Note: the PDK is modified. The flow below ran on IHP SG13G2 with a modified .lib file, in which the cells' delays, pin capacitances and power were randomly rescaled. The results are therefore not those of the original IHP SG13G2. The other PDK files (.lef, .gds, wire RC) are unchanged.

--- src/rtl/fetch_sequencer.sv ---
// fetch_sequencer
//   Fetch-stage controller. Drives the next-PC that the external PC register
//   loads every clock, runs a single-outstanding req/ack handshake towards
//   instruction memory, and buffers returned words in a 2-entry FIFO that
//   feeds IF/ID. Redirect sources resolve as exc > br_taken > jmp.
//
// Ports
//   clk, rst_n        rising-edge clock, asynchronous active-low reset
//   pc / npc          current PC in, next PC out (RESET_VECTOR while in reset)
//   imem_req/addr     fetch request and address (address is always pc)
//   imem_ack/rdata    memory response, may land in the same cycle as req
//   if_valid/instr/pc FIFO head towards decode
//   id_ready          decode pops the head when if_valid && id_ready
//   exc, br_*, jmp_*  redirect requests
//   flush             combinational, high in every redirect cycle
module fetch_sequencer #(
    parameter logic [31:0] RESET_VECTOR = 32'h0000_0000,
    parameter logic [31:0] EXC_VECTOR   = 32'h8000_0180
) (
    input  logic        clk,
    input  logic        rst_n,
    input  logic [31:0] pc,
    output logic [31:0] npc,
    output logic        imem_req,
    output logic [31:0] imem_addr,
    input  logic        imem_ack,
    input  logic [31:0] imem_rdata,
    output logic        if_valid,
    output logic [31:0] if_instr,
    output logic [31:0] if_pc,
    input  logic        id_ready,
    input  logic        exc,
    input  logic        br_taken,
    input  logic [31:0] br_target,
    input  logic        jmp,
    input  logic [31:0] jmp_target,
    output logic        flush
);

    typedef enum logic [1:0] {S_IDLE, S_FETCH, S_HOLD} state_t;

    state_t      r_state;
    logic        r_pend;
    logic [31:0] r_pend_tgt;
    logic [1:0]  r_count;
    logic [31:0] r_q_pc    [2];
    logic [31:0] r_q_instr [2];

    logic        w_redirect;
    logic [31:0] w_target;
    logic        w_ack;
    logic        w_push;
    logic        w_pop;
    logic        w_wait;
    logic [1:0]  w_count_nxt;
    logic [1:0]  w_widx;
    logic [31:0] w_npc;

    assign w_redirect = exc | br_taken | jmp;
    assign w_target   = exc ? EXC_VECTOR : (br_taken ? br_target : jmp_target);

    // Acks are only meaningful while a request is live; a stale ack seen in
    // S_IDLE after reset belongs to an abandoned request.
    assign w_ack  = (r_state == S_FETCH) && imem_ack;
    // Redirect while the request is still waiting: it cannot be cancelled,
    // so the target is parked until the ack returns.
    assign w_wait = (r_state == S_FETCH) && !imem_ack;
    assign w_push = w_ack && !w_redirect && !r_pend;
    assign w_pop  = (r_count != 2'd0) && id_ready && !w_redirect;

    assign w_count_nxt = w_redirect ? 2'd0
                       : r_count + {1'b0, w_push} - {1'b0, w_pop};
    // Slot for the pushed word once the pop shift has been applied.
    assign w_widx = r_count - {1'b0, w_pop};

    always_comb begin
        w_npc = pc;
        if (!rst_n)
            w_npc = RESET_VECTOR;
        else if (w_redirect) begin
            if (!w_wait)
                w_npc = w_target;
        end
        else if (w_ack && r_pend)
            w_npc = r_pend_tgt;
        else if (w_push)
            w_npc = pc + 32'd4;
    end

    assign npc       = w_npc;
    assign imem_req  = (r_state == S_FETCH);
    assign imem_addr = pc;
    assign if_valid  = (r_count != 2'd0);
    assign if_instr  = if_valid ? r_q_instr[0] : 32'd0;
    assign if_pc     = if_valid ? r_q_pc[0]    : 32'd0;
    assign flush     = rst_n & w_redirect;

    always_ff @(posedge clk or negedge rst_n) begin
        if (!rst_n) begin
            r_state    <= S_IDLE;
            r_pend     <= 1'b0;
            r_pend_tgt <= 32'd0;
        end else begin
            case (r_state)
                S_IDLE:  r_state <= S_FETCH;
                S_FETCH: begin
                    if (!w_redirect && w_ack && (w_count_nxt == 2'd2))
                        r_state <= S_HOLD;
                end
                S_HOLD: begin
                    if (w_redirect || (w_count_nxt <= 2'd1))
                        r_state <= S_FETCH;
                end
                default: r_state <= S_IDLE;
            endcase

            if (w_redirect) begin
                r_pend <= w_wait;
                if (w_wait)
                    r_pend_tgt <= w_target;
            end else if (w_ack) begin
                r_pend <= 1'b0;
            end
        end
    end

    // Head always lives in slot 0; a pop shifts slot 1 down.
    always_ff @(posedge clk or negedge rst_n) begin
        if (!rst_n) begin
            r_count      <= 2'd0;
            r_q_pc[0]    <= 32'd0;
            r_q_pc[1]    <= 32'd0;
            r_q_instr[0] <= 32'd0;
            r_q_instr[1] <= 32'd0;
        end else begin
            r_count <= w_count_nxt;
            if (!w_redirect) begin
                if (w_pop) begin
                    r_q_pc[0]    <= r_q_pc[1];
                    r_q_instr[0] <= r_q_instr[1];
                end
                if (w_push) begin
                    r_q_pc[w_widx[0]]    <= pc;
                    r_q_instr[w_widx[0]] <= imem_rdata;
                end
            end
        end
    end

endmodule

--- config.mk ---
export PLATFORM = ihp-sg13g2
export DESIGN_NAME = fetch_sequencer
export DESIGN_NICKNAME = d
export VERILOG_FILES = /design/src/rtl/fetch_sequencer.sv
export SDC_FILE = /design/constraint.sdc
export NUM_CORES = 1
export LEC_CHECK = 0
export ABC_AREA = 1
export ABC_CLOCK_PERIOD_IN_PS = 12200
export CELL_PAD_IN_SITES_DETAIL_PLACEMENT = 1
export CELL_PAD_IN_SITES_GLOBAL_PLACEMENT = 2
export CORE_AREA = 22 22 309 169
export CTS_BUF_LIST = sg13g2_buf_8
export CTS_CLUSTER_DIAMETER = 200
export DETAILED_ROUTE_END_ITERATION = 10
export DIE_AREA = 0 0 331 191
export DONT_BUFFER_PORTS = 1
export LIB_FILES = /design/modified/sg13g2_stdcell_typ_1p20V_25C.lib
export MAX_ROUTING_LAYER = Metal4
export PLACE_DENSITY_LB_ADDON = 0.1
export SYNTH_ARGS = -nofsm -noshare
export SYNTH_HDL_FRONTEND = slang
export SYNTH_SLANG_ARGS = --single-unit
export TNS_END_PERCENT = 1
--- constraint.sdc ---
create_clock -name clk -period 12.2 [get_ports clk]
set_input_delay 3.66 -clock clk [delete_from_list [all_inputs] [get_ports clk]]
set_output_delay 3.66 -clock clk [all_outputs]
set_load 0.01 [all_outputs]
--- ihp-sg13g2_excerpts/config.mk ---
# Some lines of ihp-sg13g2/config.mk
# The design's config.mk overrides what is set with ?=.
export DONT_USE_CELLS += \
sg13g2_lgcp_1 \
sg13g2_sighold \
sg13g2_slgcp_1 \
sg13g2_dfrbp_2
export MIN_ROUTING_LAYER    ?= Metal2
export MAX_ROUTING_LAYER    ?= Metal5
--- ihp-sg13g2_excerpts/tech.lef ---
# Some lines of ihp-sg13g2/lef/sg13g2_tech.lef
LAYER Metal2
  TYPE ROUTING ;
  DIRECTION VERTICAL ;
  PITCH 0.48 ;
  WIDTH 0.20 ;
END Metal2
LAYER Metal3
  TYPE ROUTING ;
  DIRECTION HORIZONTAL ;
  PITCH 0.42 ;
  WIDTH 0.20 ;
END Metal3
LAYER Metal4
  TYPE ROUTING ;
  DIRECTION VERTICAL ;
  PITCH 0.48 ;
  WIDTH 0.20 ;
END Metal4
LAYER Metal5
  TYPE ROUTING ;
  DIRECTION HORIZONTAL ;
  PITCH 0.42 ;
  WIDTH 0.20 ;
END Metal5
# Some lines of ihp-sg13g2/lef/sg13g2_stdcell.lef
SITE CoreSite
  CLASS CORE ;
  SIZE 0.48 BY 3.78 ;
END CoreSite
--- ihp-sg13g2_excerpts/setRC.tcl ---
# Some lines of ihp-sg13g2/setRC.tcl
# Resistance in kohm and capacitance in pF, per um of wire. Final timing uses extracted values instead.
set_layer_rc -layer Metal2 -resistance 2.53519E-03 -capacitance 1.69121E-04
set_layer_rc -layer Metal3 -resistance 1.54329E-03 -capacitance 1.82832E-04
set_layer_rc -layer Metal4 -resistance 6.31424E-04 -capacitance 1.66454E-04
set_layer_rc -layer Metal5 -resistance 6.84051E-04 -capacitance 8.57431E-05
set_wire_rc -signal -resistance 2.07259E-03 -capacitance 1.73072E-04
set_wire_rc -clock -resistance 2.48603E-03 -capacitance 1.44812E-04
--- ihp-sg13g2_excerpts/modified/cells.lib ---
/* modified .lib: these are not the original PDK's values */
/* Excerpt of the modified library that the flow read. Cells: for some kinds of gate, the type with
   the most instances after synthesis (run 1). Some cells of the worst setup path after layout (run
   1) are included. Delay tables are given for some arcs of that path, cut to the rows and columns
   near its slews and loads. The other tables are samples, cut to their first index points. Other
   cells, attributes and tables are omitted. */
/* /design/modified/sg13g2_stdcell_typ_1p20V_25C.lib (modified) */
library (sg13g2_stdcell_typ_1p20V_25C) {
  delay_model : table_lookup;
  capacitive_load_unit (1,pf);
  leakage_power_unit : "1pW";
  time_unit : "1ns";
  voltage_unit : "1V";
  input_threshold_pct_fall : 50;
  input_threshold_pct_rise : 50;
  nom_voltage : 1.2;
  output_threshold_pct_fall : 50;
  output_threshold_pct_rise : 50;
  slew_lower_threshold_pct_fall : 20;
  slew_lower_threshold_pct_rise : 20;
  slew_upper_threshold_pct_fall : 80;
  slew_upper_threshold_pct_rise : 80;
  power_lut_template (POWER_7x7ds1) {
    variable_1 : input_transition_time;
    variable_2 : total_output_net_capacitance;
  }
  lu_table_template (TIMING_DELAY_7x7ds1) {
    variable_1 : input_net_transition;
    variable_2 : total_output_net_capacitance;
  }
  power_lut_template (passive_POWER_7x1ds1) {
    variable_1 : input_transition_time;
  }
  cell (sg13g2_a21oi_1) {
    area : 9.072;
    cell_leakage_power : 127.069;
    pin (Y) {
      direction : "output";
      function : "!((A1*A2)+B1)";
      timing () {
        related_pin : "A1";
        timing_sense : negative_unate;
        timing_type : combinational;
        cell_rise (TIMING_DELAY_7x7ds1) {
          index_1 ("0.0186, 0.0966");
          index_2 ("0.001, 0.0234");
          values ( \
            "0.0389355, 0.148323", \
            "0.0602977, 0.175264" \
          );
        }
      }
      internal_power () {
        related_pin : "B1";
        rise_power (POWER_7x7ds1) {
          index_1 ("0.0186, 0.0966");
          index_2 ("0.001, 0.0234, 0.039");
          values ( \
            "0.00136696, 0.0016397, 0.00161454", \
            "0.00133073, 0.00148801, 0.00151728" \
          );
        }
      }
    }
    pin (A1) {
      direction : "input";
      capacitance : 0.00198919;
    }
    pin (A2) {
      direction : "input";
      capacitance : 0.00201266;
    }
    pin (B1) {
      direction : "input";
      capacitance : 0.00189967;
    }
  }
  cell (sg13g2_buf_1) {
    area : 7.2576;
    cell_leakage_power : 109.214;
    pin (X) {
      direction : "output";
      function : "A";
      timing () {
        related_pin : "A";
        timing_sense : positive_unate;
        timing_type : combinational;
        cell_rise (TIMING_DELAY_7x7ds1) {
          index_1 ("0.0186, 0.0966");
          index_2 ("0.001, 0.0234, 0.039");
          values ( \
            "0.0631201, 0.14645, 0.201792", \
            "0.105377, 0.18952, 0.244951" \
          );
        }
      }
    }
    pin (A) {
      direction : "input";
      capacitance : 0.00203705;
    }
  }
  cell (sg13g2_dfrbpq_1) {
    area : 48.9888;
    cell_leakage_power : 347.151;
    pin (Q) {
      direction : "output";
      function : "IQ";
      timing () {
        related_pin : "CLK";
        timing_sense : non_unate;
        timing_type : rising_edge;
        cell_rise (TIMING_DELAY_7x7ds1) {
          index_1 ("0.0186, 0.0966");
          index_2 ("0.001, 0.0234");
          values ( \
            "0.129739, 0.183891", \
            "0.160923, 0.215553" \
          );
        }
      }
    }
    pin (CLK) {
      direction : "input";
      capacitance : 0.0017726;
      internal_power () {
        rise_power (passive_POWER_7x1ds1) {
          index_1 ("0.0186, 0.0966, 0.174");
          values ( \
            "0.00850604, 0.00820859, 0.00822891" \
          );
        }
      }
    }
    pin (D) {
      direction : "input";
      capacitance : 0.000908557;
    }
    pin (RESET_B) {
      direction : "input";
      capacitance : 0.00325546;
    }
    ff (IQ,IQN) {
      clear : "RESET_B'";
      clocked_on : "CLK";
      next_state : "D";
    }
  }
  cell (sg13g2_inv_1) {
    area : 5.4432;
    cell_leakage_power : 90.0946;
    pin (Y) {
      direction : "output";
      function : "!(A)";
      timing () {
        related_pin : "A";
        timing_sense : negative_unate;
        timing_type : combinational;
        cell_rise (TIMING_DELAY_7x7ds1) {
          index_1 ("0.0966, 0.174, 0.3294");
          index_2 ("0.001, 0.0234, 0.039");
          values ( \
            "0.0402317, 0.128653, 0.174065", \
            "0.0499539, 0.16264, 0.213349", \
            "0.0620645, 0.215218, 0.279178" \
          );
        }
        cell_fall (TIMING_DELAY_7x7ds1) {
          index_1 ("0.0186, 0.0966");
          index_2 ("0.001, 0.0234");
          values ( \
            "0.0200826, 0.0728697", \
            "0.040081, 0.119028" \
          );
        }
      }
    }
    pin (A) {
      direction : "input";
      capacitance : 0.00243733;
    }
  }
  cell (sg13g2_inv_2) {
    area : 7.2576;
    pin (Y) {
      direction : "output";
      function : "!(A)";
      timing () {
        related_pin : "A";
        timing_sense : negative_unate;
        timing_type : combinational;
        cell_rise (TIMING_DELAY_7x7ds1) {
          index_1 ("0.0186, 0.0966, 0.174, 0.3294");
          index_2 ("0.001, 0.0468");
          values ( \
            "0.0180606, 0.0851451", \
            "0.0340001, 0.127983", \
            "0.0417398, 0.161706", \
            "0.050979, 0.214208" \
          );
        }
      }
    }
    pin (A) {
      direction : "input";
      capacitance : 0.00482365;
    }
  }
  cell (sg13g2_inv_4) {
    area : 10.8864;
    pin (Y) {
      direction : "output";
      function : "!(A)";
      timing () {
        related_pin : "A";
        timing_sense : negative_unate;
        timing_type : combinational;
        cell_rise (TIMING_DELAY_7x7ds1) {
          index_1 ("0.174, 0.3294");
          index_2 ("0.001, 0.0936, 0.156");
          values ( \
            "0.0383506, 0.161943, 0.212953", \
            "0.046414, 0.214315, 0.278564" \
          );
        }
      }
    }
    pin (A) {
      direction : "input";
      capacitance : 0.00953793;
    }
  }
  cell (sg13g2_mux2_1) {
    area : 18.144;
    cell_leakage_power : 197.071;
    pin (X) {
      direction : "output";
      function : "(!S*A0)+(S*A1)";
      timing () {
        related_pin : "A0";
        timing_sense : positive_unate;
        timing_type : combinational;
        cell_rise (TIMING_DELAY_7x7ds1) {
          index_1 ("0.0186, 0.0966, 0.174");
          index_2 ("0.001, 0.0234");
          values ( \
            "0.06221, 0.117818", \
            "0.0901744, 0.146045", \
            "0.109204, 0.165778" \
          );
        }
      }
    }
    pin (A0) {
      direction : "input";
      capacitance : 0.00211322;
    }
    pin (A1) {
      direction : "input";
      capacitance : 0.0021923;
    }
    pin (S) {
      direction : "input";
      capacitance : 0.00383824;
    }
  }
  cell (sg13g2_nand2_1) {
    area : 7.2576;
    cell_leakage_power : 107.244;
    pin (Y) {
      direction : "output";
      function : "!(A*B)";
    }
    pin (A) {
      direction : "input";
      capacitance : 0.00210673;
    }
    pin (B) {
      direction : "input";
      capacitance : 0.00217403;
    }
  }
  cell (sg13g2_nand3_1) {
    area : 9.072;
    pin (Y) {
      direction : "output";
      function : "!(A*B*C)";
      timing () {
        related_pin : "A";
        timing_sense : negative_unate;
        timing_type : combinational;
        cell_fall (TIMING_DELAY_7x7ds1) {
          index_1 ("0.0186, 0.0966");
          index_2 ("0.001, 0.0234, 0.039");
          values ( \
            "0.0496404, 0.203675, 0.308836", \
            "0.0784453, 0.245302, 0.351062" \
          );
        }
      }
    }
    pin (A) {
      direction : "input";
      capacitance : 0.00210223;
    }
    pin (B) {
      direction : "input";
      capacitance : 0.00219693;
    }
    pin (C) {
      direction : "input";
      capacitance : 0.00217479;
    }
  }
  cell (sg13g2_nor2_1) {
    area : 7.2576;
    cell_leakage_power : 91.2159;
    pin (Y) {
      direction : "output";
      function : "!(A+B)";
      timing () {
        related_pin : "A";
        timing_sense : negative_unate;
        timing_type : combinational;
        cell_rise (TIMING_DELAY_7x7ds1) {
          index_1 ("0.0186, 0.0966");
          index_2 ("0.001, 0.0234, 0.039");
          values ( \
            "0.0625024, 0.257646, 0.391417", \
            "0.0977598, 0.30402, 0.43824" \
          );
        }
      }
    }
    pin (A) {
      direction : "input";
      capacitance : 0.00294946;
    }
    pin (B) {
      direction : "input";
      capacitance : 0.00283149;
    }
  }
  cell (sg13g2_o21ai_1) {
    area : 9.072;
    cell_leakage_power : 125.374;
    pin (Y) {
      direction : "output";
      function : "!((A1+A2)*B1)";
      timing () {
        related_pin : "A1";
        timing_sense : negative_unate;
        timing_type : combinational;
        cell_rise (TIMING_DELAY_7x7ds1) {
          index_1 ("0.0186, 0.0966");
          index_2 ("0.001, 0.0234");
          values ( \
            "0.0748625, 0.250462", \
            "0.10679, 0.286756" \
          );
        }
      }
      internal_power () {
        related_pin : "B1";
        rise_power (POWER_7x7ds1) {
          index_1 ("0.0186, 0.0966, 0.174");
          index_2 ("0.001, 0.0234");
          values ( \
            "0.00103568, 0.00134975", \
            "0.000941892, 0.00120541", \
            "0.00103257, 0.00111695" \
          );
        }
      }
    }
    pin (A1) {
      direction : "input";
      capacitance : 0.00222522;
    }
    pin (A2) {
      direction : "input";
      capacitance : 0.0022048;
    }
    pin (B1) {
      direction : "input";
      capacitance : 0.00211836;
    }
  }
  cell (sg13g2_xnor2_1) {
    area : 14.5152;
    cell_leakage_power : 132.442;
    pin (Y) {
      direction : "output";
      function : "!(A^B)";
      timing () {
        related_pin : "A";
        timing_sense : non_unate;
        timing_type : combinational;
        cell_rise (TIMING_DELAY_7x7ds1) {
          index_1 ("0.0186, 0.0966");
          index_2 ("0.001, 0.0234, 0.039");
          values ( \
            "0.0718029, 0.246068, 0.364778", \
            "0.108158, 0.28853, 0.40772" \
          );
        }
      }
    }
    pin (A) {
      direction : "input";
      capacitance : 0.00511583;
    }
    pin (B) {
      direction : "input";
      capacitance : 0.00463036;
    }
  }
}
# results with the modified .lib
### Word-level counts from Yosys, hierarchy flattened

Cells that the tools add are included.
Widths: inputs -> output; s select.

| cells by class | value |
|---|---|
| add/subtract/negate cells | 4 |
| multipliers | 0 |
| div/mod/pow operators | 0 |
| magnitude comparators | 3 |
| equality and inequality tests | 5 |
| shift operators | 0 |
| mux-type cells | 25 |
| bitwise operators | 5 |
| reductions and logical operators | 19 |

Operators by type and width:

| kind | count |
|---|---|
| $mux 32 | 14 |
| $bwmux 64 | 2 |
| $mux 64 | 2 |
| $add 32x3->32 const B | 1 |
| $demux 32 s1 | 1 |
| $logic_and 1x1->1 | 9 |
| $mux 2 | 3 |
| $pmux 2 s3 | 1 |
| $reduce_and 2->1 | 3 |
| $eq 2x2->1 const B | 2 |
| $reduce_bool 2->1 | 2 |
| $logic_not 1->1 | 3 |
| $add 2x1->2 | 1 |
| $eq 2x1->1 const B | 1 |
| $ge 2x2->1 const B | 1 |
| $le 2x1->1 const B | 1 |
| $logic_not 2->1 | 1 |
| $lt 2x1->1 const B | 1 |
| $mux 1 | 2 |
| $ne 2x1->1 const B | 1 |
| $ne 2x2->1 const B | 1 |
| $not 1->2 | 1 |
| $or 1x1->1 | 2 |
| $sub 2x1->2 | 1 |
| 4 further kinds | 4 |

| storage, ports and cells | value |
|---|---|
| register bits | 165 |
| latch bits | 0 |
| bits in writable memories | 0 |
| memory bits (read-only) | 0 |
| input bits | 135 |
| memories | 0 |

### Logic depth before layout (Yosys ltp)

Gate-level depths: netlist (run 1).

| logic depth | value |
|---|---|
| word-level depth | 12 |
| depth in mapped cells | 28 |
| gate-level depth less buffers | 24 |

### Worst setup path before layout (run 1)

OpenSTA, ideal clock, no wires.

| timing | value |
|---|---|
| path type | input port to output port |
| from | in br_taken |
| to | out npc[31] |
| arrival | 5.570 ns |
| slack | 2.970 ns |
| stages | 25 |
| cells stage by stage | buf_8 inv_8 nand3_1 buf_4 inv_4 nand3_1 buf_4 inv_4 nand3_1 inv_1 nand3_1 inv_2 nand4_1 buf_4 inv_2 nand4_1 inv_2 nand4_1 inv_2 nand4_1 inv_2 nand4_1 a21oi_1 inv_1 a21oi_1 |

| on the way | value |
|---|---|
| cells in the longest elaborated chain, start to end | 9 |

Ends and longest elaborated chain:

| element | line | source |
|---|---|---|
| start, declared | 33 | `input logic br_taken,` |
| $or 1x1->1 (2 in a row) | 59 | `assign w_redirect = exc \| br_taken \| jmp;` |
| $logic_not 1->1 | n/a |  |
| $logic_and 1x1->1 (2 in a row) | 68 | `assign w_push = w_ack && !w_redirect && !r_pend;` |
| $mux 32 | 86 | `else if (w_push)` |
| $mux 32 | 84 | `else if (w_ack && r_pend)` |
| $mux 32 * | 80 | `else if (w_redirect) begin` |
| $mux 32 * | 78 | `if (!rst_n)` |
| end, declared | 23 | `output logic [31:0] npc,` |

Mark *: on every way between the ends. The rest lies on a longest branch, timed or not.

### Worst setup path after layout (run 1)

| timing | value |
|---|---|
| from | in exc |
| to | out npc[31] |

| on the way | value |
|---|---|
| cells in the longest elaborated chain, start to end | 9 |

Ends and longest elaborated chain:

| element | line | source |
|---|---|---|
| start, declared | 32 | `input logic exc,` |
| $or 1x1->1 (2 in a row) | 59 |  |
| $logic_not 1->1 | n/a |  |
| $logic_and 1x1->1 (2 in a row) | 68 |  |
| $mux 32 | 86 |  |
| $mux 32 | 84 |  |
| $mux 32 * | 80 |  |
| $mux 32 * | 78 |  |

Marks and branches as above.

### Cells and area after synthesis (run 1), for the excerpt's cell types

Cells by type:

| cell type | count | area (µm²) |
|---|---|---|
| o21ai_1 | 191 | 1732.8 |
| dfrbpq_1 | 165 | 8083.2 |
| a21oi_1 | 154 | 1397.1 |
| inv_1 | 134 | 729.4 |
| nand2_1 | 122 | 885.4 |
| buf_1 | 113 | 820.1 |
| nor2_1 | 68 | 493.5 |
| mux2_1 | 37 | 671.3 |
| nand3_1 | 20 | 181.4 |
| inv_2 | 9 | 65.3 |
| xnor2_1 | 2 | 29.0 |
| inv_4 | 2 | 21.8 |
| types not in the excerpt (15) | 200 | 2004.1 |
| total | 1217 | 17114.4 |

### Slew, load and delay along the final worst setup path (run 1)

With extracted wires. A load is pins plus wire; the timer also models wire resistance, so a delay can differ from the table's value at that load.

| start of the path | value |
|---|---|
| path type | input port to output port |
| arrival at the input port | 3.6600 ns |

Arc by arc:

| cell type | arc | transitions | wire delay to the input (ns) | input slew (ns) | load (pF) | cell delay (ns) | output arrival (ns) |
|---|---|---|---|---|---|---|---|
| inv_2 | A -> Y | fall -> rise | 0.0012 | 0.0024 | 0.0163 | 0.0352 | 3.6964 |
| nand3_1 | A -> Y | rise -> fall | 0.0002 | 0.0366 | 0.0168 | 0.1669 | 3.8635 |
| inv_4 | A -> Y | fall -> rise | 0.0002 | 0.1780 | 0.0101 | 0.0508 | 3.9146 |
| nand3_1 | A -> Y | rise -> fall | 0.0001 | 0.0427 | 0.0280 | 0.2472 | 4.1619 |
| inv_4 | A -> Y | fall -> rise | 0.0006 | 0.2773 | 0.0184 | 0.0725 | 4.2350 |
| nand3_1 | A -> Y | rise -> fall | 0.0001 | 0.0625 | 0.0091 | 0.1240 | 4.3592 |
| inv_1 | A -> Y | fall -> rise | 0.0001 | 0.1132 | 0.0029 | 0.0503 | 4.4096 |
| nand3_1 | A -> Y | rise -> fall | 0.0000 | 0.0385 | 0.0124 | 0.1373 | 4.5468 |
| inv_2 | A -> Y | fall -> rise | 0.0001 | 0.1393 | 0.0056 | 0.0492 | 4.5962 |
| nand4_1 | A -> Y | rise -> fall | 0.0000 | 0.0393 | 0.0210 | 0.2549 | 4.8511 |
| inv_2 | A -> Y | fall -> rise | 0.0004 | 0.2886 | 0.0034 | 0.0564 | 4.9079 |
| nand4_1 | A -> Y | rise -> fall | 0.0000 | 0.0530 | 0.0157 | 0.2126 | 5.1205 |
| inv_2 | A -> Y | fall -> rise | 0.0003 | 0.2272 | 0.0139 | 0.0828 | 5.2036 |
| nand4_1 | A -> Y | rise -> fall | 0.0002 | 0.0677 | 0.0121 | 0.1861 | 5.3899 |
| inv_2 | A -> Y | fall -> rise | 0.0002 | 0.2023 | 0.0186 | 0.0923 | 5.4824 |
| nand4_1 | A -> Y | rise -> fall | 0.0002 | 0.0754 | 0.0183 | 0.2471 | 5.7296 |
| inv_2 | A -> Y | fall -> rise | 0.0004 | 0.2593 | 0.0177 | 0.0990 | 5.8291 |
| nand4_1 | A -> Y | rise -> fall | 0.0003 | 0.0822 | 0.0044 | 0.1199 | 5.9493 |
| a21oi_1 | A2 -> Y | fall -> rise | 0.0000 | 0.1107 | 0.0033 | 0.0834 | 6.0328 |
| inv_1 | A -> Y | rise -> fall | 0.0000 | 0.0526 | 0.0026 | 0.0332 | 6.0660 |
| a21oi_1 | A1 -> Y | fall -> rise | 0.0000 | 0.0210 | 0.0172 | 0.1184 | 6.1845 |

| at the end point | value |
|---|---|
| arrival | 6.1848 ns |
| data required time | 8.5400 ns |
| slack | 2.3552 ns |

# results with the modified .lib
==> results, run 1 <==
- In this run the count of I/O pins placed on the die edge is 266.
- The core area is 0.04116 mm2.
- The layer with the highest usage after global routing is Metal2.
- Detailed routing placed a total of 233 um of wire on Metal4.
- Overall power consumption after layout is estimated at between 0.001 and 0.0015 W.
- The sum of negative setup slack is 0 ns.
- From synthesis to final layout, the design area changed by 6.000%.
- At the pin with the least slew margin, the transition time is about 0.40 ns.
- The data required time of the critical path is about 8.5 ns.
- In this run the tool buffered the top-level ports with 0 buffer cells.
- The number of standard cells after synthesis is approximately 1200.
- In this run the critical register-to-register path is captured at r_q_instr[34]$_DFFE_PN0N_.
- The start point of the critical path is exc.
- The overall overflow remaining after global route is 0.
- The number of max-slew violations in the final report was 0.
- The run finished, with violations left.
- The final design instance area without fill is approximately 0.018 mm2.
- The first global-routing pass estimated between 60000 and 70000 um of wire.
- Clock latency on the worst-skew pair, taken at its later pin, is between 0.4 and 0.5 ns.
- Headroom to the max-slew limit came out at 84.13%.
- The cell sitting at the root of the clock tree is a sg13g2_buf_8.
- The number of stages on the worst hold path is 1.
- The worst setup margin is 2.355 ns.
- The fraction of power consumed by sequential logic is between 50% and 60%.
- For this configuration, the core starts out at a cell density of between 40% and 50%.
- The row count is 38.
- The number of global-route vias before repair was around 8800.
- Across the VDD grid, the largest voltage drop is between 1 and 1.5 mV.
- Entering global routing, the biggest net connects between 150 and 200 pins.
- The launching element type of the critical path is an input pin.
- The origin of the worst min-delay path is r_state[1]$_DFFE_PN0P_.
- The count of warnings emitted by yosys is 1.
- The share of total power in the clock network is 34.1%.
- The cell count after placement is between 1000 and 1500.
- The H-tree level count is 5.
- Clock tree synthesis found a total of around 170 sinks.
- The die area is roughly 0.063 mm2.
- The number of nets handed over by synthesis was 1352.
- The flow inserted 0 tap cells.
- The period utilization is between 80% and 90%.
- The worst register-to-register path begins at r_count[0]$_DFF_PN0_.
- The post-synthesis sequential element count is roughly 170.
- The antenna cell count is 0.
- The category of the worst setup path capture point is an output port.
- The layout has about 2900 filler cells.
- The finished layout holds between 1000 and 1500 standard cells, fillers aside.
- Global routing consumed, on the Metal2 layer, a little over a fifth of the routing resources.
- For this run, the detailed router's first-pass iteration total came to 4.
- The power dissipated by switching net loads is 0.0002062 W.
- The post-placement setup slack is ~2.3 ns.
- The final reports fail on fanout limit.
- For this design the static power due to leakage is approximately 1900 nW.
- The path class of the tightest hold or removal check is register to register.
- Global routing used less than 1% of the available Metal4 tracks.
- Once detail routing completed, the nets flagged for antenna violations numbered 0.
- The floorplan step set the die width to 331 um.
- The setup-violating endpoint count in the final report is 0.
- The initial antenna violation count is 0.
- The detailed router put a total of approximately 24000 um of wire on Metal2.
- The final count of hold timing violations is 0.
- The number of maximum-capacitance violations is 0.
- After synthesis, the netlist uses 27 different library cells.
- The worst hold path terminates at r_state[0]$_DFFE_PN0P_.
- Counting cells, the worst reg-to-reg path comes to 13.
- Clock tree synthesis inserted a total of 49 buffers.
- Detailed placement ended at an HPWL of ~34000 um.
- The number of nets in the final layout is 1387.
- The proportion of synthesized chip area in sequential cells is between 40% and 50%.
- After detailed routing, the average wire length per cell comes to between 30 and 40 um.
- The reg-to-reg setup timing slack is 9.17 ns.
- The count of cells resized by post-cts repair is 0.
- The average cell area after synthesis is ~14 um2.
- The vertical die dimension is 191 um.
- At the end of routability-driven placement, the weighted congestion stood at about 0.62.
- After detailed routing, the total wire length is about 43000 um.
- The worst setup path is of the input pin to output port kind.
- In this run the post-CTS setup repair buffer count came out at 0.
- Derived from the worst setup path, the maximum achievable clock frequency is just over 100 MHz.
- The global routing usage summed across all routing layers is 12.24%.
- The number of max-fanout violations in the final report is 1.
- The number of DRC violations after detailed routing is 0.
- Dividing total power by cell area gives a power density of about 60 mW/mm2.
- The overall via count from detail_route is between 8000 and 9000.
- The shortest period the worst path allows is just under 10 ns.
- For the worst setup path, the data arrival time is 6.18 ns.
- TritonCTS built the clock tree.
- The cell area after placement is about 0.017 mm2.
- In the routed layout, each cell is associated on average with a via count of 6.422.
- Of all nets on the critical path, the largest fanout is 29.
- Setup repair after global routing left no endpoint under its margin.
- The combinational share of power is under 10%.
- In the detailed route, the total length drawn on Metal3 is roughly 19000 um.
- The clock skew is roughly 0.0067 ns.
- The first routing iteration left roughly 380 violations.
- Global routing consumed, on the Metal3 layer, 14.25% of the routing resources.
- The clock edge transition at the registers on the reported setup and hold paths is approximately 0.03 ns.
- The longest clock path from root to sink contains 3 buffers.
- The count of hold buffers inserted by post-cts repair is 0.
- In this run the cell area of the synthesized design comes to around 0.017 mm2.
- The most instantiated flip-flop cell in the synthesis netlist is sg13g2_dfrbpq_1.
- Net switching is 18.67% of the power.
- The share of cells above drive strength 1 is under 10%.
- The internal power contribution is between 0.0008 and 0.0009 W.
[flip-flops by register name, indices dropped and copies added (netlist names)]
register	count
r_q_instr	64
r_q_pc	64
r_pend_tgt	32
r_count	2
r_state	2
r_pend	1
[layout make-up]
class	count	area (um2)	share of cell area [%]
Clock buffer	49	1156	6.371
Clock inverter	5	27.22	0.1500
Inverter	146	834.6	4.600
Multi-Input combinational cell	788	7301	40.24
Sequential cell	165	8083	44.55
Timing Repair Buffer	102	740.3	4.080
[through the flow]
| stage | hold slack, ns | util [%] |
|---|---|---|
| after global routing | 0.2557 | 44.08 |
| final | 0.2400 | 44.08 |
| after detailed placement | 0.2241 | 41.20 |
| after floorplan | 0.2095 | - |
| after global placement | 0.2312 | 41.20 |
| after CTS | 0.2432 | 44.08 |
[Yosys cell counts, drive strengths merged, types with 13 or more instances]
master / count / share of area, %
nand3: 20 / 1.1
buf: 118 / 5.2
nand2b: 73 / 3.9
inv: 146 / 4.9
o21ai: 191 / 10
a21o: 13 / 0.96
mux2: 37 / 3.9
dfrbpq: 165 / 47
nand4: 14 / 0.89
a21oi: 154 / 8.2
nand2: 124 / 5.3
nor2b: 63 / 3.3
nor2: 68 / 2.9
a22oi: 22 / 1.4
[power by group through the flow]
stage | registers (W) | clock network, W | logic (W)
2_1_floorplan | 0.000639 | 0 | 0.0000714
5_1_grt | 0.000645 | 0.000406 | 0.000102
4_1_cts | 0.000641 | 0.000382 | 0.0000884
3_5_place_dp | 0.000645 | 0 | 0.0000875
3_3_place_gp | 0.000645 | 0 | 0.0000866
6_report | 0.000640 | 0.000377 | 0.0000877
[cells by family after synthesis]
| kind of cell | synth area share, % |
|---|---|
| xor+xnor | 0.2544 |
| buf+inv | 10.11 |
| simple gates | 17.49 |
| compound gates | 20.99 |
| mux | 3.923 |
| flops | 47.23 |
[worst max-delay path, cell delays in order]
cell and delay (ns):
sg13g2_inv_2 0.04, sg13g2_nand3_1 0.17, sg13g2_inv_4 0.05, sg13g2_nand3_1 0.25, sg13g2_inv_4 0.07, sg13g2_nand3_1 0.12, sg13g2_inv_1 0.05, sg13g2_nand3_1 0.14
sg13g2_inv_2 0.05, sg13g2_nand4_1 0.25, sg13g2_inv_2 0.06, sg13g2_nand4_1 0.21, sg13g2_inv_2 0.08, sg13g2_nand4_1 0.19, sg13g2_inv_2 0.09, sg13g2_nand4_1 0.25
sg13g2_inv_2 0.10, sg13g2_nand4_1 0.12, sg13g2_a21oi_1 0.08, sg13g2_inv_1 0.03, sg13g2_a21oi_1 0.12
[layout by cell type (no fill, tap or decap)]
master	netlist	routed
sg13g2_nor4_1	1	1
sg13g2_inv_2	9	9
sg13g2_buf_8	1	49
sg13g2_o21ai_1	191	191
sg13g2_dfrbpq_1	165	165
sg13g2_a21oi_1	154	154
sg13g2_nor2b_1	63	63
sg13g2_nand2b_1	72	72
sg13g2_xnor2_1	2	2
sg13g2_nor2_1	68	68
sg13g2_inv_4	2	2
sg13g2_nand3_1	20	20
sg13g2_xor2_1	1	1
sg13g2_buf_1	113	102
sg13g2_nor3_1	1	1
sg13g2_inv_1	134	139
sg13g2_nand4_1	14	14
sg13g2_a22oi_1	22	22
sg13g2_mux2_1	37	37
sg13g2_nand2_1	122	122
sg13g2_a21o_1	13	13
sg13g2_inv_8	1	1
sg13g2_nand2b_2	1	1
sg13g2_a221oi_1	4	4
sg13g2_nand2_2	2	2
[per-layer routing]
metal	up-vias	part of all wire (%)
Metal3	52	43
Metal1	4167	-
Metal5	-	0
Metal2	3841	56
Metal4	0	0.54
[how the worst max path moves through the flow]
stage	to	slack (ns)	cells after the start
after floorplan	npc[31]	2.97	25
after global routing	npc[31]	1.93	21
final	npc[31]	2.36	21
after CTS	npc[31]	2.25	21
after detailed placement	npc[31]	2.25	21
after global placement	npc[31]	2.40	21
Power figures use the tool's default switching activity.
==> run 2: changes to the inputs <==
Settings changed: ABC_AREA 1 to 0, ABC_CLOCK_PERIOD_IN_PS 12200 to 9500, CORE_AREA 22 22 309 169 to 22 22 317 173, DIE_AREA 0 0 331 191 to 0 0 339 195.
Clock period 12.2 ns to 9.5 ns, I/O delays scaled along.
# results with the modified .lib
==> run 2 against run 1 <==
The run still ends with fanout limit unresolved. Critical endpoint is now npc[30]. Synthesized cell count is 7.3% lower. Highest routed layer unchanged. Flip-flop and latch count is the same. Routed wire length increased by 7.1%. Combinational power rose by 24%. First-iteration DRC count decreased by 24%. Sequential power rose by 29%.
==> results, run 2 <==
- The number of max-slew violations in the final report is 0.
- The final instance count without filler cells is 1133.
- CTS placed an instance of sg13g2_buf_8 at the clock tree root.
- The setup fix buffers added after clock tree synthesis is 0.
- The data required time of the critical path is 6.65 ns.
- Counting every instance in the synthesized netlist gives between 1000 and 1500.
- The startpoint of the lowest-slack register-to-register path is r_state[1]$_DFFE_PN0P_.
- The proportion of netlist area held by the largest area contributor is a little under half.
- The initial standard-cell utilization of the core is around two fifths.
- Dividing the detail-routed wire length by the instance count gives 40.77 um.
- The origin of the worst min-delay path is r_q_pc[11]$_DFFE_PN0P_.
- Setup violations remaining at the end of the flow were counted as 0.
- The power density over cell area is between 70 and 80 mW/mm2.
- Routability-driven placement finished with a final weighted congestion of between 0.6 and 0.7.
- No sink is reached through more buffers than the 3 on the longest clock path.
- The worst path in the final design needs a cycle of 7.689 ns, including I/O delays and setup.
- The clock skew is ~0.011 ns.
- The most common cell in the synthesized netlist is sg13g2_dfrbpq_1.
- The number of optimization iterations in the first detailed-route pass is 4.
- In the routed design, unresolved DRC markers number 0.
- The tightest min-delay check is of the register to register type.
- The clock network latency to the later pin of the worst-skew pair is between 0.4 and 0.5 ns.
- The initial antenna violation count is 0.
- The period utilization is around four fifths.
- The average cell area after synthesis is 15.65 um2.
- The synthesized netlist contains 32 unique library cells.
- The run finished, with violations left.
- The worst setup path is of the input pin to output port kind.
- In this run the worst path has a maximum fanout of between 40 and 50.
- The width of the die is about 340 um.
- Fill cells in the final layout number about 3000.
- After detailed routing, the total wire length is between 40000 and 50000 um.
- The largest area contributor in the synthesized netlist is sg13g2_dfrbpq_1.
- In the final layout, the share of cells above drive strength 1 is under 10%.
- The number of sinks handled by clock tree synthesis is 165.
- Summing all flip-flop and latch instances after layout gives between 0.008 and 0.009 mm2.
- The net count of the mapped netlist is about 1300.
- In the layout the commonest cells are 165 x sg13g2_dfrbpq_1, 148 x sg13g2_a21oi_1, 127 x sg13g2_and2_1, 98 x sg13g2_buf_1, 94 x sg13g2_mux2_1.
- After layout, the worst setup slack is around 1.8 ns.
- The number of maximum-capacitance violations is 0.
- The violation count after the first detailed-route iteration is roughly 290.
- The synthesized netlist occupies a cell area of 0.01766 mm2.
- The row count is 39.
- Timing would allow up to about 130 MHz.
- The post-synthesis sequential element count is roughly 170.
- The detail route stage leaves a number of antenna-violating nets equal to 0.
- The total CTS buffers is 49.
- After clock tree synthesis, the repair step resized 0 gates.
- The TritonCTS clock tree is done.
- The clock edge transition at the registers on the reported setup and hold paths is around 0.03 ns.
- The count of hold buffers inserted by post-cts repair is 0.
- The number of max-fanout violations in the final report was 1.
- Ranked by total cell area, the synthesized netlist is headed by sg13g2_dfrbpq_1 46%, sg13g2_mux2_1 9.7%, sg13g2_a21oi_1 7.6%, sg13g2_and2_1 6.5%, sg13g2_buf_1 5.7%.
- The final reports fail on fanout limit.
- The core area is around 0.043 mm2.
- Across every metal layer, demand over resource in global routing totals roughly 12%.
- The proportion of synthesized chip area in sequential cells is about 46%.
- The sum of negative setup slack is 0 ns.
- The count of buffers added on input and output ports is 0.
- The largest net degree at the start of global routing is 192.
- The antenna cell count is 0.
- Counting cells, the worst reg-to-reg path comes to 11.
- The number of stages on the worst hold path is 2.
- Measured on the finished design, the core utilization comes to 42.42%.
- The first-pass GRT wire length is between 60000 and 70000 um.
- After synthesis, the most frequently instantiated cells are 165 x sg13g2_dfrbpq_1, 148 x sg13g2_a21oi_1, 138 x sg13g2_buf_1.
- The number of global-route vias before repair is ~8700.
- The die area is 0.06611 mm2.
- The overall via count from detail_route is around 7800.
- The worst hold margin is about 0.25 ns.
- Measured against its own limit, the worst slew margin works out to between 70% and 80%.
- The largest registers in the layout are r_q_instr: 64 flops, r_q_pc: 64 flops, r_pend_tgt: 32 flops.
- Setup repair after global routing left no endpoint under its margin.
- The via density per instance is between 6 and 7.
- Relative to the synthesized area, the layout overhead comes to 4.367%.
- The leakage power is between 2000 and 2500 nW.
- Counting tap cells, the placed design contains a total of 1079 instances.
- Once detailed placement completed, the half-perimeter wirelength came to about 36000 um.
- Across all register-to-register paths, the minimum setup slack is 6.75 ns.
- The most instantiated flip-flop cell in the synthesis netlist is sg13g2_dfrbpq_1.
- The slew at the pin with the worst max-slew slack is 0.6284 ns.
- The number of nets in the final layout is about 1300.
- The vertical die dimension is a little under 200 um.
- The tapcell count is 0.
- Prior to clock tree synthesis, the placed netlist has a worst setup slack of 1.748 ns.
- The count of pins on the block boundary is 266.
- Summing all multi-input logic gate instances after layout gives between 0.008 and 0.009 mm2.
- The library cell used most frequently in the layout, excluding fill and tap cells, is sg13g2_dfrbpq_1.
- STA puts the critical path data arrival time at 4.84 ns.
- The worst-case IR drop observed on VDD is 0.8669 mV.
- The final count of hold timing violations was 0.
- STA classifies the critical path endpoint as an output port.
- The worst setup path is launched from an input pin.
- The worst hold path terminates at r_q_pc[11]$_DFFE_PN0P_.
- The worst register-to-register path ends at r_pend_tgt[22]$_DFFE_PN0P_.
- The clock tree synthesis step divided the H-tree into 5 levels.
- After global routing the overflow that remains totals 0.
- The count of warnings emitted by yosys is 1.
==> run 2: cell count changes after synthesis, sizes merged, moves of 19 or more <==
cell and change:
nor2b -51, mux2 +57, buf +29, nand2b -47, nand2 -67, and2 +127, a22oi -19, inv -130
o21ai -106, nor3 +28
==> run 2: per-layer routing <==
layer | wire length (um) | global-route usage, % | vias up
Metal5 | 0 | - | -
Metal4 | 202 | 0.01926 | 0
Metal3 | 22320 | 15.90 | 36
Metal2 | 23680 | 20.58 | 3801
Metal1 | - | - | 4007
==> run 2: report_power, final <==
group / internal (W) / switching (W)
clock: 0.000298 / 0.000190
sequential: 0.000802 / 0.0000259
combinational: 0.0000488 / 0.0000601
==> run 2: worst max-delay path by stage <==
stage | slack, ns | from | cells past startpoint | end
after floorplan | 2.42 | exc | 8 | npc[22]
after global placement | 1.96 | exc | 7 | npc[16]
after detailed placement | 1.75 | exc | 6 | npc[30]
after CTS | 1.76 | exc | 6 | npc[30]
after global routing | 1.61 | exc | 6 | npc[30]
final | 1.81 | exc | 6 | npc[30]
==> run 2: worst max-delay path, cell delays in order <==
cell and delay [ns]:
sg13g2_or3_1 0.29, sg13g2_buf_1 0.25, sg13g2_nor2_1 0.39, sg13g2_nand2_1 0.41
sg13g2_nor4_1 0.35, sg13g2_or4_1 0.29
==> run 2: layout make-up <==
| type | count | area share, % |
|---|---|---|
| repair buffers | 98 | 3.859 |
| clock inverters | 5 | 0.1477 |
| inverters | 16 | 0.4726 |
| multi-input cells | 800 | 45.39 |
| flip-flops and latches | 165 | 43.86 |
| clock buffers | 49 | 6.272 |
==> run 2: kinds of logic after synthesis <==
logic type | Yosys count | share of synthesized area, %
simple gates | 414 | 21.13
compound gates | 275 | 15.19
flops | 165 | 45.78
buf+inv | 163 | 6.854
mux | 94 | 9.659
xor+xnor | 17 | 1.397
==> run 2: metrics by stage <==
| stage | total power, W | cell area (um2) |
|---|---|---|
| after floorplan | 0.0009165 | 17660 |
| after global placement | 0.0009445 | 17250 |
| after detailed placement | 0.0009458 | 17250 |
| after CTS | 0.001435 | 18430 |
| after global routing | 0.001491 | 18430 |
| final | 0.001428 | 18430 |
==> run 3: changes to the inputs <==
Settings changed: ABC_CLOCK_PERIOD_IN_PS 9500 to 6400, CORE_AREA 22 22 317 173 to 22 22 332 181, DIE_AREA 0 0 339 195 to 0 0 354 203.
Clock period 9.5 ns to 6.4 ns, I/O delays scaled along.
# results with the modified .lib
==> run 3 against run 2 <==
The run still ends with fanout limit unresolved. Register-to-register slack worse by 3.0 ns. Cell count rose by 0.26%. Critical path depth down 1. Critical endpoint is now npc[25]. Worst hold slack is essentially flat.
==> results, run 3 (same netlist as run 2, synthesis figures left out) <==
- The number of max-slew violations in the final report is 0.
- The final instance count without filler cells is 1136.
- The number of antenna diodes in the final layout is 0.
- STA classifies the critical path startpoint as an input pin.
- The class of the tightest hold or removal check is register to register.
- Counting the buffers created by CTS gives between 40 and 50.
- The final design instance area without fill is between 0.015 and 0.02 mm2.
- The number of DRC violations after detailed routing is 0.
- The routed layout has 7798 vias.
- The row count is 41.
- The antenna violation net count after detailed routing is 0.
- Prior to clock tree synthesis, the placed netlist has a worst setup slack of approximately 0.65 ns.
- For the worst flop-to-flop path, the logic depth is 10.
- The period utilization is about nine tenths.
- The setup fix buffers added after clock tree synthesis is 0.
- The run finished, with violations left.
- The die area is between 0.07 and 0.08 mm2.
- Global routing consumed, over all layers together, 11.68% of the routing resources.
- The count of pins on the block boundary is between 200 and 300.
- The overall routed net length is 47000 um.
- The number of maximum-capacitance violations is 0.
- The via density per instance is slightly below 7.
- The port buffer count is 0.
- The violation count after the first detailed-route iteration is roughly 310.
- The largest buffer count on any clock path is 3.
- The largest registers in the layout are r_q_instr: 64 flops, r_q_pc: 64 flops, r_pend_tgt: 32 flops.
- The cell area after placement is 0.01727 mm2.
- The largest net degree at the start of global routing is around 190.
- The tree is rooted in a sg13g2_buf_8.
- The count of hold buffers inserted by post-cts repair is 0.
- The worst setup path is of the input pin to output port kind.
- In the post-route analysis, the smallest setup slack over all paths is about 0.63 ns.
- The leakage power is between 2000 and 2500 nW.
- The total area inside the core boundary comes to 0.04798 mm2.
- The die is 203 um tall.
- The count of cells resized by post-cts repair is 0.
- Routability-driven placement finished with a final weighted congestion of 0.6610.
- The first global-routing pass estimated around 69000 um of wire.
- The clock skew is ~0.011 ns.
- The top cell types in the final layout, fill and taps aside, are 165 x sg13g2_dfrbpq_1, 148 x sg13g2_a21oi_1, 127 x sg13g2_and2_1, 100 x sg13g2_buf_1, 94 x sg13g2_mux2_1.
- The mean routed wirelength per cell is between 40 and 50 um.
- The setup-violating endpoint count in the final report is 0.
- After routing, the total negative slack on setup checks comes to 0 ns.
- The H-tree was split into 5 levels.
- The number of max-fanout violations in the final report is 1.
- The worst hold margin is about 0.25 ns.
- The cell count after placement is ~1100.
- The final count of hold timing violations is 0.
- The number of sinks handled by clock tree synthesis is around 170.
- For this floorplan the total number of well-tap instances is 0.
- The worst-case headroom to the max-slew limit is 73.30%.
- In this run the power density over the cells is 114.8 mW/mm2.
- The maximum vdd drop is between 3 and 4 mV.
- Of the cells placed in the final design, the portion with a size suffix greater than 1 is under 10%.
- The width of the die is approximately 350 um.
- The clock network latency to the later pin of the worst-skew pair is roughly 0.40 ns.
- Of all nets on the critical path, the largest fanout is 46.
- Derived from the worst setup path, the maximum achievable clock frequency is approximately 170 MHz.
- The final reports fail on fanout limit.
- The initial antenna violation count came to 0.
- For flop-to-flop paths, the worst setup slack is 3.72 ns.
- The data required time of the critical path is about 4.5 ns.
- The TritonCTS clock tree is done.
- The number of optimization iterations in the first detailed-route pass is 4.
- The overall overflow remaining after global route is 0.
- The area growth from synthesis to layout is 4.500%.
- The post-detailed-placement half-perimeter wirelength is 36750 um.
- The initial standard-cell utilization of the core is a little under two fifths.
- The slew at the pin with the worst max-slew slack is ~0.67 ns.
- Setup repair after global routing left no endpoint under its margin.
- The number of global-route vias before repair is about 9000.
- The category of the worst setup path capture point is an output port.
- In the final design database the tool counted around 1300 nets.
- After clock tree synthesis, the clock-pin slew on the worst setup and hold paths is 0.03 ns.
- The worst hold path passes through 2 cells.
- The library cell used most frequently in the layout, excluding fill and tap cells, is sg13g2_dfrbpq_1.
- Counting I/O delays and the setup requirement, the final critical path takes 5.765 ns.
- The arrival time at the worst endpoint is a little under 4 ns.
[run 3: final cells by class]
type / instances / area (um2)
fillers: 3307 / 29530
inverters: 16 / 87.09
multi-input cells: 800 / 8364
clock buffers: 49 / 1156
repair buffers: 101 / 734.8
clock inverters: 5 / 27.22
flip-flops and latches: 165 / 8083
[run 3: per-layer routing]
layer / track usage (%) / up-vias / wire length [um]
Metal1: - / 4004 / -
Metal2: 18.35 / 3762 / 23360
Metal3: 15.52 / 32 / 23350
Metal4: 0.1358 / 0 / 283
Metal5: - / - / 0
[run 3: worst paths after layout]
| path | from | to |
|---|---|---|
| min reg2reg | r_q_pc[29]$_DFFE_PN0P_ | r_q_pc[29]$_DFFE_PN0P_ |
| max in group asynchronous | rst_n | r_pend_tgt[23]$_DFFE_PN0P_ |
| max | exc | npc[25] |
| max reg2reg | r_state[1]$_DFFE_PN0P_ | r_pend_tgt[23]$_DFFE_PN0P_ |
| min in group asynchronous | rst_n | r_q_instr[28]$_DFFE_PN0P_ |
| min | r_q_pc[29]$_DFFE_PN0P_ | r_q_pc[29]$_DFFE_PN0P_ |
[run 3: stage by stage]
step	power, W	utilization [%]
6_report	0.002119	38.46
5_1_grt	0.002216	38.46
4_1_cts	0.002136	38.46
3_5_place_dp	0.001407	35.99
3_3_place_gp	0.001406	35.99
2_1_floorplan	0.001360	-
[run 3: report_power, final]
| group | total, W | switching [W] | internal [W] |
|---|---|---|---|
| combinational | 0.000163 | 0.0000904 | 0.0000726 |
| clock | 0.000724 | 0.000279 | 0.000443 |
| sequential | 0.00123 | 0.0000400 | 0.00119 |
| total | 0.00212 | 0.000410 | 0.00171 |
[run 3: critical path, cell delays in order]
cell and delay, ns:
sg13g2_or3_1 0.34, sg13g2_nor4_2 0.31, sg13g2_nand4_1 0.58, sg13g2_nor4_1 0.39
sg13g2_or4_1 0.30
